### config.mk
export PLATFORM = ihp-sg13g2
export DESIGN_NAME = axi_cpl_info_arbiter
export DESIGN_NICKNAME = d
export VERILOG_FILES = /design/src/rtl/axi_cpl_info_arbiter_pkg.sv /design/src/rtl/cpl_byte_count_calc.sv /design/src/rtl/axi_cpl_info_arbiter.sv
export SDC_FILE = /design/constraint.sdc
export NUM_CORES = 1
export LEC_CHECK = 0
export BUFFER_PORTS_ARGS = -buffer_cell sg13g2_buf_1
export CAP_MARGIN = 40
export CORE_UTILIZATION = 40
export DETAILED_ROUTE_END_ITERATION = 12
export PLACE_DENSITY = 0.69
export SYNTH_ARGS = -nofsm -noshare
export SYNTH_HDL_FRONTEND = slang
export SYNTH_SLANG_ARGS = --single-unit
### constraint.sdc
create_clock -name i_clk -period 2.1 [get_ports i_clk]
set_clock_uncertainty 0.05 [all_clocks]
set_input_delay 0.42 -clock i_clk [delete_from_list [all_inputs] [get_ports i_clk]]
set_output_delay 0.42 -clock i_clk [all_outputs]
set_load 0.03 [all_outputs]
### src/rtl/axi_cpl_info_arbiter_pkg.sv
// Shared definitions for the AXI R/B completion-info arbiter: AXI response
// codes, round-robin priority encoding, address-space and completion-type
// encodings, completion status codes and the holding-register state type.
package axi_cpl_info_arbiter_pkg;

    // AXI xRESP encodings
    localparam logic [1:0] RESP_OKAY   = 2'b00;
    localparam logic [1:0] RESP_EXOKAY = 2'b01;
    localparam logic [1:0] RESP_SLVERR = 2'b10;
    localparam logic [1:0] RESP_DECERR = 2'b11;

    // Round-robin priority: which response channel wins the next tie
    typedef enum logic {
        READ_RESP  = 1'b0,
        WRITE_RESP = 1'b1
    } rr_prio_e;

    // RUSER mem_not_io bit: 1 = memory read, 0 = IO read
    localparam logic MEMORY = 1'b1;

    // Completion type: CplD carries data, Cpl does not
    localparam logic NODATA = 1'b0;
    localparam logic DATA   = 1'b1;

    // Completion status codes
    localparam logic [2:0] CPL_STATUS_SC = 3'b000;
    localparam logic [2:0] CPL_STATUS_UR = 3'b001;
    localparam logic [2:0] CPL_STATUS_CA = 3'b100;

    // One-entry output holding register
    typedef enum logic {
        ST_EMPTY = 1'b0,
        ST_FULL  = 1'b1
    } hold_state_e;

    // EXOKAY is a successful response; only SLVERR and DECERR are errors
    function automatic logic resp_is_error(input logic [1:0] resp);
        return (resp == RESP_SLVERR) || (resp == RESP_DECERR);
    endfunction

    // Map an AXI response onto a completion status
    function automatic logic [2:0] resp_to_status(input logic [1:0] resp);
        logic [2:0] status;
        case (resp)
            RESP_OKAY,
            RESP_EXOKAY: status = CPL_STATUS_SC;
            RESP_SLVERR: status = CPL_STATUS_CA;
            default:     status = CPL_STATUS_UR;
        endcase
        return status;
    endfunction

endpackage

### src/rtl/cpl_byte_count_calc.sv
// Combinational completion byte-count and lower-address offset calculator.
// Shared by the non-split completion-info path and the split-completion path.
// Byte count wraps modulo 2^BC_WIDTH, so a 1024-DW (length 0) full read
// produces 0, which is the encoding of 4096 bytes.
module cpl_byte_count_calc
    import axi_cpl_info_arbiter_pkg::*;
#(
    parameter int BE_WIDTH  = 4,
    parameter int LEN_WIDTH = 10,
    parameter int BC_WIDTH  = 12,
    parameter int OFF_WIDTH = 2
) (
    input  logic [BE_WIDTH-1:0]  first_be_i,
    input  logic [BE_WIDTH-1:0]  last_be_i,
    input  logic [LEN_WIDTH-1:0] length_i,
    input  logic                 mem_not_io_i,
    output logic [BC_WIDTH-1:0]  byte_count_o,
    output logic [OFF_WIDTH-1:0] be_off_o
);

    logic [OFF_WIDTH-1:0] fbe_lo;
    logic [OFF_WIDTH-1:0] fbe_hi;
    logic [OFF_WIDTH-1:0] lbe_hi;
    logic [BC_WIDTH-1:0]  lead_bytes;
    logic [BC_WIDTH-1:0]  trail_bytes;

    // Locate lowest/highest enabled byte lanes; an empty mask yields lane 0
    always_comb begin
        fbe_lo = '0;
        fbe_hi = '0;
        lbe_hi = '0;
        for (int i = BE_WIDTH - 1; i >= 0; i--) begin
            if (first_be_i[i]) fbe_lo = OFF_WIDTH'(i);
        end
        for (int i = 0; i < BE_WIDTH; i++) begin
            if (first_be_i[i]) fbe_hi = OFF_WIDTH'(i);
            if (last_be_i[i])  lbe_hi = OFF_WIDTH'(i);
        end
    end

    // Disabled bytes before the first and after the last enabled byte
    always_comb begin
        lead_bytes  = BC_WIDTH'(fbe_lo);
        trail_bytes = '0;
        if (last_be_i != '0) begin
            trail_bytes = BC_WIDTH'(BE_WIDTH - 1) - BC_WIDTH'(lbe_hi);
        end
    end

    // Byte count: IO is always one DW; single-DW memory reads use the
    // first_be span; everything else is length*DW minus unused edge bytes
    always_comb begin
        byte_count_o = BC_WIDTH'(BE_WIDTH);
        if (mem_not_io_i == MEMORY) begin
            if ((length_i == LEN_WIDTH'(1)) && (last_be_i == '0)) begin
                if (first_be_i == '0) begin
                    byte_count_o = BC_WIDTH'(1);
                end else begin
                    byte_count_o = BC_WIDTH'(fbe_hi) - BC_WIDTH'(fbe_lo) + BC_WIDTH'(1);
                end
            end else begin
                byte_count_o = BC_WIDTH'(length_i) * BC_WIDTH'(BE_WIDTH)
                             - lead_bytes - trail_bytes;
            end
        end
    end

    assign be_off_o = fbe_lo;

endmodule

### src/rtl/axi_cpl_info_arbiter.sv
// Round-robin R/B completion-info arbiter with a one-entry registered output.
// Pops the AXI R-info or B-info FIFO head, maps it to completion-generator
// fields and holds them under a valid/accept handshake.
// Optional feature macro: AXI_CPL_STATUS_EN adds the registered o_cpl_status port.
module axi_cpl_info_arbiter
    import axi_cpl_info_arbiter_pkg::*;
#(
    parameter int ID_WIDTH           = 10,
    parameter int TAG_WIDTH          = 10,
    parameter int REQUESTER_ID_WIDTH = 16,
    parameter int LEN_FIELD_WIDTH    = 10,
    parameter int TC_WIDTH           = 3,
    parameter int LOWER_ADDR_FIELD   = 7,
    parameter int BYTE_ENABLES_WIDTH = 4,
    parameter int ADDR_LSBS_PORTION  = 5,
    parameter int BYTE_COUNT_WIDTH   = 12,
    parameter int RESP_WIDTH         = 2,
    parameter int R_USER_SIG_WIDTH   = 43,
    parameter int B_USER_SIG_WIDTH   = 19
) (
    input  logic                          i_clk,
    input  logic                          i_n_rst,
    input  logic [ID_WIDTH-1:0]           i_BID,
    input  logic [RESP_WIDTH-1:0]         i_BRESP,
    input  logic [B_USER_SIG_WIDTH-1:0]   i_BUSER,
    input  logic                          i_BVALID_fifo,
    output logic                          o_b_ch_read_inc,
    input  logic [ID_WIDTH-1:0]           i_RID,
    input  logic [RESP_WIDTH-1:0]         i_RRESP,
    input  logic [R_USER_SIG_WIDTH-1:0]   i_RUSER,
    input  logic                          i_RVALID_fifo,
    output logic                          o_r_ch_read_info_inc,
    input  logic                          i_cpl_info_inc,
    output logic [REQUESTER_ID_WIDTH-1:0] o_requester_id,
    output logic [TAG_WIDTH-1:0]          o_cpl_tag,
    output logic [TC_WIDTH-1:0]           o_cpl_traffic_class,
    output logic [LEN_FIELD_WIDTH-1:0]    o_cpl_length,
    output logic [LOWER_ADDR_FIELD-1:0]   o_cpl_lower_address,
    output logic [BYTE_COUNT_WIDTH-1:0]   o_cpl_initial_byte_count,
    output logic                          o_cpl_type,
    output logic                          o_cpl_error_flag,
`ifdef AXI_CPL_STATUS_EN
    output logic [2:0]                    o_cpl_status,
`endif
    output logic                          o_cpl_valid
);

    // RUSER layout, LSB first: mem_not_io, length, tc, addr_lsbs, last_be, first_be, req_id
    localparam int R_MEM_OFF  = 0;
    localparam int R_LEN_OFF  = R_MEM_OFF + 1;
    localparam int R_TC_OFF   = R_LEN_OFF + LEN_FIELD_WIDTH;
    localparam int R_ADDR_OFF = R_TC_OFF + TC_WIDTH;
    localparam int R_LBE_OFF  = R_ADDR_OFF + ADDR_LSBS_PORTION;
    localparam int R_FBE_OFF  = R_LBE_OFF + BYTE_ENABLES_WIDTH;
    localparam int R_RID_OFF  = R_FBE_OFF + BYTE_ENABLES_WIDTH;
    // BUSER layout, LSB first: tc, req_id
    localparam int B_TC_OFF   = 0;
    localparam int B_RID_OFF  = B_TC_OFF + TC_WIDTH;
    localparam int BE_OFF_W   = LOWER_ADDR_FIELD - ADDR_LSBS_PORTION;

    // R-info head fields
    logic                          r_mem_not_io;
    logic [LEN_FIELD_WIDTH-1:0]    r_length;
    logic [TC_WIDTH-1:0]           r_tc;
    logic [ADDR_LSBS_PORTION-1:0]  r_addr_lsbs;
    logic [BYTE_ENABLES_WIDTH-1:0] r_last_be;
    logic [BYTE_ENABLES_WIDTH-1:0] r_first_be;
    logic [REQUESTER_ID_WIDTH-1:0] r_req_id;
    logic [TAG_WIDTH-1:0]          r_tag;
    logic [BYTE_COUNT_WIDTH-1:0]   r_byte_count;
    logic [BE_OFF_W-1:0]           r_be_off;
    // B-info head fields
    logic [TC_WIDTH-1:0]           b_tc;
    logic [REQUESTER_ID_WIDTH-1:0] b_req_id;
    logic [TAG_WIDTH-1:0]          b_tag;

    assign r_mem_not_io = i_RUSER[R_MEM_OFF];
    assign r_length     = i_RUSER[R_LEN_OFF +: LEN_FIELD_WIDTH];
    assign r_tc         = i_RUSER[R_TC_OFF +: TC_WIDTH];
    assign r_addr_lsbs  = i_RUSER[R_ADDR_OFF +: ADDR_LSBS_PORTION];
    assign r_last_be    = i_RUSER[R_LBE_OFF +: BYTE_ENABLES_WIDTH];
    assign r_first_be   = i_RUSER[R_FBE_OFF +: BYTE_ENABLES_WIDTH];
    assign r_req_id     = i_RUSER[R_RID_OFF +: REQUESTER_ID_WIDTH];
    assign b_tc         = i_BUSER[B_TC_OFF +: TC_WIDTH];
    assign b_req_id     = i_BUSER[B_RID_OFF +: REQUESTER_ID_WIDTH];

    // AXI IDs become tags by truncation or zero extension
    generate
        if (ID_WIDTH >= TAG_WIDTH) begin : g_tag_trunc
            assign r_tag = i_RID[TAG_WIDTH-1:0];
            assign b_tag = i_BID[TAG_WIDTH-1:0];
        end else begin : g_tag_zext
            assign r_tag = {{(TAG_WIDTH - ID_WIDTH){1'b0}}, i_RID};
            assign b_tag = {{(TAG_WIDTH - ID_WIDTH){1'b0}}, i_BID};
        end
    endgenerate

    cpl_byte_count_calc #(
        .BE_WIDTH  (BYTE_ENABLES_WIDTH),
        .LEN_WIDTH (LEN_FIELD_WIDTH),
        .BC_WIDTH  (BYTE_COUNT_WIDTH),
        .OFF_WIDTH (BE_OFF_W)
    ) u_byte_count (
        .first_be_i   (r_first_be),
        .last_be_i    (r_last_be),
        .length_i     (r_length),
        .mem_not_io_i (r_mem_not_io),
        .byte_count_o (r_byte_count),
        .be_off_o     (r_be_off)
    );

    hold_state_e                   state_q, state_d;
    rr_prio_e                      prio_q, prio_d;
    logic                          load_en;
    logic                          grant_r;
    logic                          grant_b;
    logic [REQUESTER_ID_WIDTH-1:0] req_id_q, req_id_d;
    logic [TAG_WIDTH-1:0]          tag_q, tag_d;
    logic [TC_WIDTH-1:0]           tc_q, tc_d;
    logic [LEN_FIELD_WIDTH-1:0]    len_q, len_d;
    logic [LOWER_ADDR_FIELD-1:0]   laddr_q, laddr_d;
    logic [BYTE_COUNT_WIDTH-1:0]   bc_q, bc_d;
    logic                          type_q, type_d;
    logic                          err_q, err_d;
`ifdef AXI_CPL_STATUS_EN
    logic [2:0]                    status_q, status_d;
`endif

    // Holding state, priority and completion fields; async reset drops the entry
    always_ff @(posedge i_clk or negedge i_n_rst) begin
        if (!i_n_rst) begin
            state_q  <= ST_EMPTY;
            prio_q   <= READ_RESP;
            req_id_q <= '0;
            tag_q    <= '0;
            tc_q     <= '0;
            len_q    <= '0;
            laddr_q  <= '0;
            bc_q     <= '0;
            type_q   <= 1'b0;
            err_q    <= 1'b0;
`ifdef AXI_CPL_STATUS_EN
            status_q <= '0;
`endif
        end else begin
            state_q  <= state_d;
            prio_q   <= prio_d;
            req_id_q <= req_id_d;
            tag_q    <= tag_d;
            tc_q     <= tc_d;
            len_q    <= len_d;
            laddr_q  <= laddr_d;
            bc_q     <= bc_d;
            type_q   <= type_d;
            err_q    <= err_d;
`ifdef AXI_CPL_STATUS_EN
            status_q <= status_d;
`endif
        end
    end

    // Arbitration, pop generation and next-entry mapping
    always_comb begin
        state_d  = state_q;
        prio_d   = prio_q;
        grant_r  = 1'b0;
        grant_b  = 1'b0;
        req_id_d = req_id_q;
        tag_d    = tag_q;
        tc_d     = tc_q;
        len_d    = len_q;
        laddr_d  = laddr_q;
        bc_d     = bc_q;
        type_d   = type_q;
        err_d    = err_q;
`ifdef AXI_CPL_STATUS_EN
        status_d = status_q;
`endif
        // Register can take a new entry when empty or being accepted this cycle
        load_en = (state_q == ST_EMPTY) || i_cpl_info_inc;

        if (load_en) begin
            if (i_RVALID_fifo && i_BVALID_fifo) begin
                // Tie: serve the priority channel, then hand priority over
                grant_r = (prio_q == READ_RESP);
                grant_b = (prio_q == WRITE_RESP);
                prio_d  = (prio_q == READ_RESP) ? WRITE_RESP : READ_RESP;
            end else begin
                grant_r = i_RVALID_fifo;
                grant_b = i_BVALID_fifo;
            end
            state_d = (i_RVALID_fifo || i_BVALID_fifo) ? ST_FULL : ST_EMPTY;
        end

        if (grant_r) begin
            req_id_d = r_req_id;
            tag_d    = r_tag;
            tc_d     = r_tc;
            len_d    = r_length;
            laddr_d  = (r_mem_not_io == MEMORY) ? {r_addr_lsbs, r_be_off} : '0;
            bc_d     = r_byte_count;
            type_d   = (r_mem_not_io == MEMORY) ? DATA : NODATA;
            err_d    = resp_is_error(i_RRESP);
`ifdef AXI_CPL_STATUS_EN
            status_d = resp_to_status(i_RRESP);
`endif
        end else if (grant_b) begin
            req_id_d = b_req_id;
            tag_d    = b_tag;
            tc_d     = b_tc;
            len_d    = LEN_FIELD_WIDTH'(1);
            laddr_d  = '0;
            bc_d     = BYTE_COUNT_WIDTH'(BYTE_ENABLES_WIDTH);
            type_d   = NODATA;
            err_d    = resp_is_error(i_BRESP);
`ifdef AXI_CPL_STATUS_EN
            status_d = resp_to_status(i_BRESP);
`endif
        end
    end

    assign o_r_ch_read_info_inc     = grant_r;
    assign o_b_ch_read_inc          = grant_b;
    assign o_cpl_valid              = (state_q == ST_FULL);
    assign o_requester_id           = req_id_q;
    assign o_cpl_tag                = tag_q;
    assign o_cpl_traffic_class      = tc_q;
    assign o_cpl_length             = len_q;
    assign o_cpl_lower_address      = laddr_q;
    assign o_cpl_initial_byte_count = bc_q;
    assign o_cpl_type               = type_q;
    assign o_cpl_error_flag         = err_q;
`ifdef AXI_CPL_STATUS_EN
    assign o_cpl_status             = status_q;
`endif

endmodule

==> results.yml, run 1 <==
setup_path:
  rrSetupSlack_ps: 710
  cp.buffers_inverters: 2
  rr_startpoint: "o_cpl_valid"
  cp-start-kind: "register"
  cp.arrival_ps: 1150
  rr_endpoint: "o_requester_id[4]"
  required_ps: 1630
  critical-path-top-delay-family: "buffers and inverters"
  path_class: "reg -> out"
  cp_cell_sequence: "nand2b_1 -> and3_1 -> buf_2 -> buf_1"
  critPathMaxFanout: 7
  cp_slowest_cell: "and3_1"
  cpPeakStageDelay_ps: 210
  cp-end-kind: "output pin"
  worstRegToRegCells: 7
clock_tree:
  cts_setup_buffers: 0
  cts_buffers: 17
  clock_sinks: 62
  post_cts_resized: 0
  cts.root.buffer_cell: "buf_4"
  cts_tree: "done"
  clockBufferDepth: 2
  clkLatencyLatePin_ps: 320
  cts_hold_buf: 0
  ctsHtreeMaxLevel: 4
  clkTransAtPathRegs_ps: 30
global_route:
  grt_util_metal4_pct: 0
  gr-max-usage-layer: "Metal2"
  grt_max_degree: 17
  grt.metal2_usage_pct: 17.5
  antenna_found_initial: 0
  grt_pass1_vias: 3002
  grt_pass1_wl_um: 20100
  grt_overflow: 0
  track_usage_pct: 7.53
  grt_use_metal3_pct: 13.1
flow_run:
  drv_cap: 0
logic_synthesis:
  yosys_register_bits: 62
  synth_seq_area_share_pct: 53.0
  syn_area_per_cell_um2: 19.7
  syn_nets: 382
  syn-cell-area_mm2: 0.00573
  synthCells: 291
  yosysWarnings: 1
  yosys.cell_types.count: 28
routing:
  vias_per_cell: 5.64
  ant_nets: 0
  vias: 2672
  drtIter0Drc: 93
  drc: 0
  drt_wl_total_um: 13100
  wl_per_cell_um: 27.5
  first_pass_iters: 4
sta:
  setup-tns-final_ps: 0
  fanout_violations: 1
  fmax_ghz: 0.617
  rsz0062_at_grt: "false"
  slew_headroom_pct: 86.7
  finalMaxSlewViolations: 0
  worst_pin_slew_ps: 334
  period_needed_ps: 1620
  fin_crit_sh_pct: 77.2
  hold_viol_final: 0
  setup_viol: 0
hold_path:
  whs_path_depth: 3
  hp-start: "i_RUSER[16]"
  hold_class: "in -> reg"
  worstHoldEndpoint: "o_cpl_lower_address[4]"
die:
  die_h_um: 155
  tap_cells: 0
  die_w_um: 155
  core_region_area_mm2: 0.0139
  dieArea_mm2: 0.0239
  rows: 31
  initial_core_util_pct: 41.1
  ios: 154
cells_and_area:
  drive_gt1_share_pct: 6.12
  fin_util_pct: 52.4
  final_cell_mix: "buf_1, dfrbpq_1, mux2_1, inv_1, o21ai_1"
  area_growth_pct: 27.5
  nets: 565
  antennaDiodeCount: 0
  layout_commonest_cell: "buf_1"
placement:
  place_congestion: 0.514
  dp_hpwl_um: 10900
  port_buffers: 151
status:
  violations: "fanout limit"
  status: "complete, but fails checks"
pwr:
  power_leakage_nw: 453
  irDropWorstVdd_mv: 5.63
  power_density_mw_per_mm2: 471
[worst min-delay path, cell delays in order]
cell	delay, ps
buf_1	50
a22oi_1	60
inv_1	30
[how the worst max path moves through the flow]
| stage | slack [ps] | cells after the start | to | startpoint |
|---|---|---|---|---|
| after floorplan | 560 | 5 | o_r_ch_read_info_inc | i_cpl_info_inc |
| after global placement | 390 | 8 | o_requester_id[2] | i_cpl_info_inc |
| after detailed placement | 360 | 8 | o_requester_id[4] | i_cpl_info_inc |
| after CTS | 430 | 4 | o_r_ch_read_info_inc | o_cpl_valid |
| after global routing | 340 | 4 | o_r_ch_read_info_inc | o_cpl_valid |
| final | 480 | 4 | o_r_ch_read_info_inc | o_cpl_valid |
[area by class of cell]
class / count / area [um^2]
inverters: 23 / 125
clock buffers: 17 / 392
repair buffers: 181 / 1340
clock inverters: 2 / 10.9
fillers: 804 / 6640
flip-flops and latches: 62 / 3040
multi-input cells: 189 / 2410
[synth_stat cells (all sizes together)]
master | number | area share, %
dfrbpq | 62 | 53
mux2 | 60 | 19
inv | 23 | 2.2
o21ai | 19 | 3.0
a22oi | 18 | 3.4
nand2 | 18 | 2.3
buf | 17 | 2.8
nor2 | 14 | 1.9
xnor2 | 10 | 2.5
nand2b | 7 | 1.1
nor2b | 6 | 0.95
nor4 | 5 | 1.7
or2 | 5 | 0.79
a21oi | 4 | 0.73
a221oi | 4 | 1.0
nand3 | 4 | 0.63
nor3 | 4 | 0.63
a21o | 3 | 0.66
and2 | 2 | 0.32
and3 | 2 | 0.44
nand4 | 2 | 0.38
or3 | 1 | 0.22
or4 | 1 | 0.25
[cell families (layout without fill, tap and decap cells)]
kind of cell	count (synthesis)	in the layout	synth area share [%]
simple gates	71	71	11.6
flops	62	62	53.0
mux	60	60	19.0
compound gates	48	48	8.82
buf+inv	40	223	5.03
xor+xnor	10	10	2.53
[power breakdown]
group          switching, mW  internal (mW)
clock network          0.319          0.575
logic                  0.399          0.260
registers             0.0590           1.83
[flip-flops by register name, summed over array words and instances (netlist names)]
name / flops
prio_q: 1
o_cpl_length: 10
o_cpl_error_flag: 1
o_cpl_initial_byte_count: 12
o_cpl_valid: 1
o_requester_id: 16
o_cpl_tag: 10
o_cpl_lower_address: 7
o_cpl_traffic_class: 3
o_cpl_type: 1
[metal layers]
metal | share of wire (%) | wire [um]
Metal4 | 1.2 | 158
Metal3 | 50 | 6480
Metal2 | 49 | 6420
Metal5 | 0 | 0
[through the flow]
step	cells	total power [mW]	setup slack (ps)	instance area, um^2	hold WS (ps)
floorplan	291	2.33	560	5730	218
global placement	455	2.56	387	6910	224
detailed placement	455	2.57	362	6910	227
CTS	474	3.49	426	7310	206
global route	474	3.60	342	7310	206
finish	474	3.44	478	7310	226
Power figures use the tool's default switching activity.
==> run 2: changes to the inputs <==
PLACE_DENSITY = 0.72   (was 0.69)
clock period = 1.32 ns   (was 2.1 ns; I/O delays follow)
==> run 2 against run 1 <==
  * Global-route usage barely moved
  * Die area unchanged
  * The run still ends with fanout limit unresolved
  * Combinational power increased by 68%
  * Power is 61% higher
  * Count of clock-buffer cells in the layout unchanged
  * Critical endpoint unchanged
  * Clock power up 61%
  * Highest routed layer unchanged
  * First-iteration DRC count increased by 18%
  * Flip-flop and latch count did not move
  * Largest cell class unchanged
==> results.yml, run 2 (synthesis gave the netlist of run 1 again) <==
status:
  status: "complete, but fails checks"
  violations: "fanout limit"
setup_path:
  crit_path_frequent_cell: "buf_8"
  required_ps: 1010
  cp-start-kind: "register"
  cp_slowest_cell: "and3_2"
  cp_cell_sequence: "nand2b_1 -> and3_2 -> buf_8 -> buf_8"
  cpPeakStageDelay_ps: 180
  critPathMaxFanout: 7
  cp-end-kind: "output pin"
  path_class: "reg -> out"
  cp.arrival_ps: 910
cells_and_area:
  final_cells: 502
  area_growth_pct: 33.3
  multi_input_area_mm2: 0.00241
  layout_commonest_cell: "buf_1"
  num-fill-cells: 769
  nets: 593
  final_cell_area_mm2: 0.00764
  largest_register_ffs: 16
  antennaDiodeCount: 0
  fin_util_pct: 54.8
  final_cell_mix: "buf_1, dfrbpq_1, mux2_1, inv_1, buf_8"
  drive_gt1_share_pct: 9.56
  seq_area_mm2: 0.00304
die:
  rows: 31
  die_w_um: 155
  dieArea_mm2: 0.0239
  tap_cells: 0
  ios: 154
  initial_core_util_pct: 41.1
  core_region_area_mm2: 0.0139
  die_h_um: 155
flow_run:
  drv_cap: 0
pwr:
  share_comb_of_total_power_pct: 20.0
  swShare_pct: 22.8
  irDropWorstVdd_mv: 8.76
  power_mw: 5.56
  p_seq_share_pct: 54.1
  p_clk_share_pct: 25.9
  power.switching_mw: 1.27
  power_leakage_nw: 443
  power_density_mw_per_mm2: 728
  intPower_mw: 4.29
placement:
  dp_worst_setup_slack_ps: -55.3
  place_inst: 483
  port_buffers: 151
  place_area_mm2: 0.00720
  dp_hpwl_um: 11400
  place_congestion: 0.508
sta:
  slew_headroom_pct: 90.2
  whs_ps: 62.6
  finalMaxSlewViolations: 0
  fin_crit_sh_pct: 93.1
  setup_viol: 0
  rsz0062_at_grt: "false"
  period_needed_ps: 1230
  setup_ws_ps: 91.3
  hold_viol_final: 0
  worst_pin_slew_ps: 246
  fmax_ghz: 0.814
  fanout_violations: 1
  setup-tns-final_ps: 0
routing:
  first_pass_iters: 4
  ant_nets: 0
  wl_per_cell_um: 26.8
  drtIter0Drc: 110
  drc: 0
  vias: 2788
  drt_wl_total_um: 13400
  vias_per_cell: 5.55
clock_tree:
  clockBufferDepth: 2
  cts_buffers: 17
  clock_sinks: 62
  cts.root.buffer_cell: "buf_4"
  ctsHtreeMaxLevel: 4
  cts_hold_buf: 0
  cts_setup_buffers: 0
  clkTransAtPathRegs_ps: 30
  clkLatencyLatePin_ps: 320
  cts_tree: "done"
global_route:
  grt_overflow: 0
  grt_pass1_vias: 3021
  antenna_found_initial: 0
  track_usage_pct: 7.57
  grt_pass1_wl_um: 20200
  grt_max_degree: 17
hold_path:
  hold_class: "in -> reg"
==> run 2: worst paths after layout <==
| check | start | to | slack, ps | cells past startpoint |
|---|---|---|---|---|
| min in group asynchronous | i_n_rst | o_cpl_tag[8] | 220 | 1 |
| hold reg to reg | o_cpl_initial_byte_count[1] | o_cpl_initial_byte_count[1] | 230 | 2 |
| hold / removal | i_RUSER[18] | o_cpl_lower_address[6] | 60 | 3 |
| setup / recovery | o_cpl_valid | o_r_ch_read_info_inc | 90 | 4 |
| setup reg to reg | o_cpl_valid | o_requester_id[15] | 160 | 6 |
| max in group asynchronous | i_n_rst | o_requester_id[13] | 680 | 3 |
==> run 2: area by class of cell <==
type	count	area share, %
clock inverters	2	0.143
inverters	23	1.64
repair buffers	209	21.8
flip-flops and latches	62	39.8
clock buffers	17	5.13
multi-input cells	189	31.5
==> run 2: critical path: cells and delay by family, from the launching register on <==
| kind | cells | cell delay [ps] |
|---|---|---|
| buf+inv | 2 | 180 |
| flops | 1 | 170 |
| simple gates | 2 | 240 |
==> run 2: what timing repair did <==
item,4_1_cts,5_1_grt
pin swaps,0,1
gates resized for setup,6,2
endpoints found under the setup margin,1,2
==> run 2: power groups by stage <==
stage          registers, mW  clock network (mW)  logic (mW)
5_1_grt                 3.03                1.55        1.20
3_3_place_gp            3.02                   0        1.09
2_1_floorplan           3.30                   0       0.414
6_report                3.01                1.44        1.11
3_5_place_dp            3.04                   0        1.11
4_1_cts                 3.01                1.47        1.12
==> run 2: metal layers <==
layer / global-route usage, % / routed length [um]
Metal2: 17.8 / 6770
Metal5: 0 / 0
Metal4: 0 / 141
Metal3: 13.0 / 6540
==> run 3: changes to the inputs <==
==> constraint.sdc (replaced) <==
create_clock -name i_clk -period 1.32 [get_ports i_clk]
set_clock_uncertainty 0.05 [all_clocks]
set_input_delay 0.198 -clock i_clk [delete_from_list [all_inputs] [get_ports i_clk]]
set_output_delay 0.198 -clock i_clk [all_outputs]
set_load 0.03 [all_outputs]
==> run 3 against run 2 <==
  * The flow still finishes with violations (fanout limit)
  * Sequential power is essentially flat
  * Wire length shrank 2.8%
  * Global-route usage is essentially flat
  * Cell count shrank 0.80%
  * Critical path depth grew 1
  * Utilization is essentially flat
  * Combinational power is essentially flat
  * Hold slack lost 30 ps
  * Register-to-register slack lost 70 ps
  * Sequential share of layout area is essentially flat
  * Flip-flop and latch count is the same
  * Critical path type unchanged
  * Largest cell class unchanged
  * Largest power group unchanged
==> results.yml, run 3 (synthesis gave the netlist of run 1 again) <==
clock_tree:
  clkTransAtPathRegs_ps: 30
  ctsHtreeMaxLevel: 4
  cts_buffers: 17
  clockBufferDepth: 2
  cts.root.buffer_cell: "buf_4"
  clock_sinks: 62
  clkLatencyLatePin_ps: 320
  cts_tree: "done"
cells_and_area:
  area_growth_pct: 33.2
  largest_register_ffs: 16
  final_cell_mix: "buf_1, dfrbpq_1, mux2_1, inv_1, buf_8"
  layout_commonest_cell: "buf_1"
  nets: 589
  antennaDiodeCount: 0
  drive_gt1_share_pct: 9.44
sta:
  finalMaxSlewViolations: 0
  worst_pin_slew_ps: 247
  rsz0062_at_grt: "true"
  whs_ps: 32.2
  fanout_violations: 1
  hold_viol_final: 0
  slew_headroom_pct: 90.1
  period_needed_ps: 1250
  fin_crit_sh_pct: 94.7
  setup-tns-final_ps: 0
  fmax_ghz: 0.800
  setup_viol: 0
hold_path:
  hold_class: "in -> reg"
placement:
  port_buffers: 151
  dp_hpwl_um: 11100
  place_congestion: 0.515
global_route:
  grt_max_degree: 17
  track_usage_pct: 7.52
  grt_pass1_wl_um: 20100
  antenna_found_initial: 0
  grt_pass1_vias: 3007
  grt_overflow: 0
setup_path:
  path_class: "reg -> out"
  cpPeakStageDelay_ps: 180
  critical-path-top-delay-family: "buffers and inverters"
  cp_cell_sequence: "nand2b_1 -> and3_2 -> buf_8 -> buf_4 -> buf_8"
  cp.buffers_inverters: 3
  cp-start-kind: "register"
  required_ps: 1070
  crit_path_frequent_cell: "buf_8"
  critPathMaxFanout: 6
  cp-end-kind: "output pin"
  cp_slowest_cell: "dfrbpq_1"
  cp.arrival_ps: 1000
routing:
  wl_per_cell_um: 26.2
  drt_wl_total_um: 13100
  drc: 0
  vias: 2749
  ant_nets: 0
  first_pass_iters: 4
  drtIter0Drc: 217
  vias_per_cell: 5.52
die:
  tap_cells: 0
  ios: 154
  die_h_um: 155
  rows: 31
  core_region_area_mm2: 0.0139
  dieArea_mm2: 0.0239
  initial_core_util_pct: 41.1
  die_w_um: 155
pwr:
  power_mw: 5.54
  irDropWorstVdd_mv: 12.6
  power_leakage_nw: 446
  power_density_mw_per_mm2: 725
flow_run:
  drv_cap: 0
status:
  status: "complete, but fails checks"
  violations: "fanout limit"
-- run 3: cell count changes in the layout (fill, tap and decap cells not counted), sizes merged --
cell	previous run	this run
dlygate4sd3	0	4
buf	226	218
-- run 3: cell type report --
class / instances / area, um^2
fillers: 758 / 6310
inverters: 23 / 125
flip-flops and latches: 62 / 3040
multi-input cells: 189 / 2410
clock inverters: 2 / 10.9
repair buffers: 205 / 1660
clock buffers: 17 / 392
-- run 3: metal layers --
metal   global-route usage, %  wire length (um)
Metal5                      0                 0
Metal2                   17.4              6550
Metal4                      0                85
Metal3                   13.1              6420
-- run 3: worst paths after layout --
| check | cells past startpoint | startpoint | end | slack, ps |
|---|---|---|---|---|
| setup / recovery | 5 | o_cpl_valid | o_r_ch_read_info_inc | 70 |
| hold / removal | 3 | i_RUSER[17] | o_cpl_lower_address[5] | 30 |
| setup reg to reg | 7 | o_cpl_valid | o_requester_id[13] | 90 |
| hold reg to reg | 2 | o_cpl_initial_byte_count[1] | o_cpl_initial_byte_count[1] | 230 |
| max in group asynchronous | 3 | i_n_rst | o_cpl_length[3] | 720 |
| min in group asynchronous | 2 | i_n_rst | o_cpl_tag[8] | 170 |
-- run 3: timing repair --
action,in CTS,in global routing
pin swaps,0,1
endpoints found under the hold margin,4,0
setup buffers,0,1
gates resized for setup,6,6
endpoints found under the setup margin,1,16
hold buffers,4,0
-- run 3: report_power, final --
group / switching (mW) / total [mW] / internal [mW]
clock: 0.504 / 1.42 / 0.914
combinational: 0.644 / 1.11 / 0.465
sequential: 0.0950 / 3.01 / 2.92
total: 1.24 / 5.54 / 4.29
-- run 3: tightest hold or removal path: cells and delay by family --
| kind | cells | cell delay [ps] |
|---|---|---|
| buffers and inverters | 2 | 100 |
| AOI/OAI and AO/OA | 1 | 80 |
-- run 3: stage by stage --
stage                     utilization, %  setup WS, ps  instance area (um^2)  instances
after floorplan                        -           127                  5730        291
after global placement              51.0          43.2                  7110        474
after detailed placement            51.0          12.2                  7110        474
after global routing                54.7         -8.91                  7640        498
final                               54.7          70.4                  7640        498
after CTS                           54.5          7.59                  7600        497
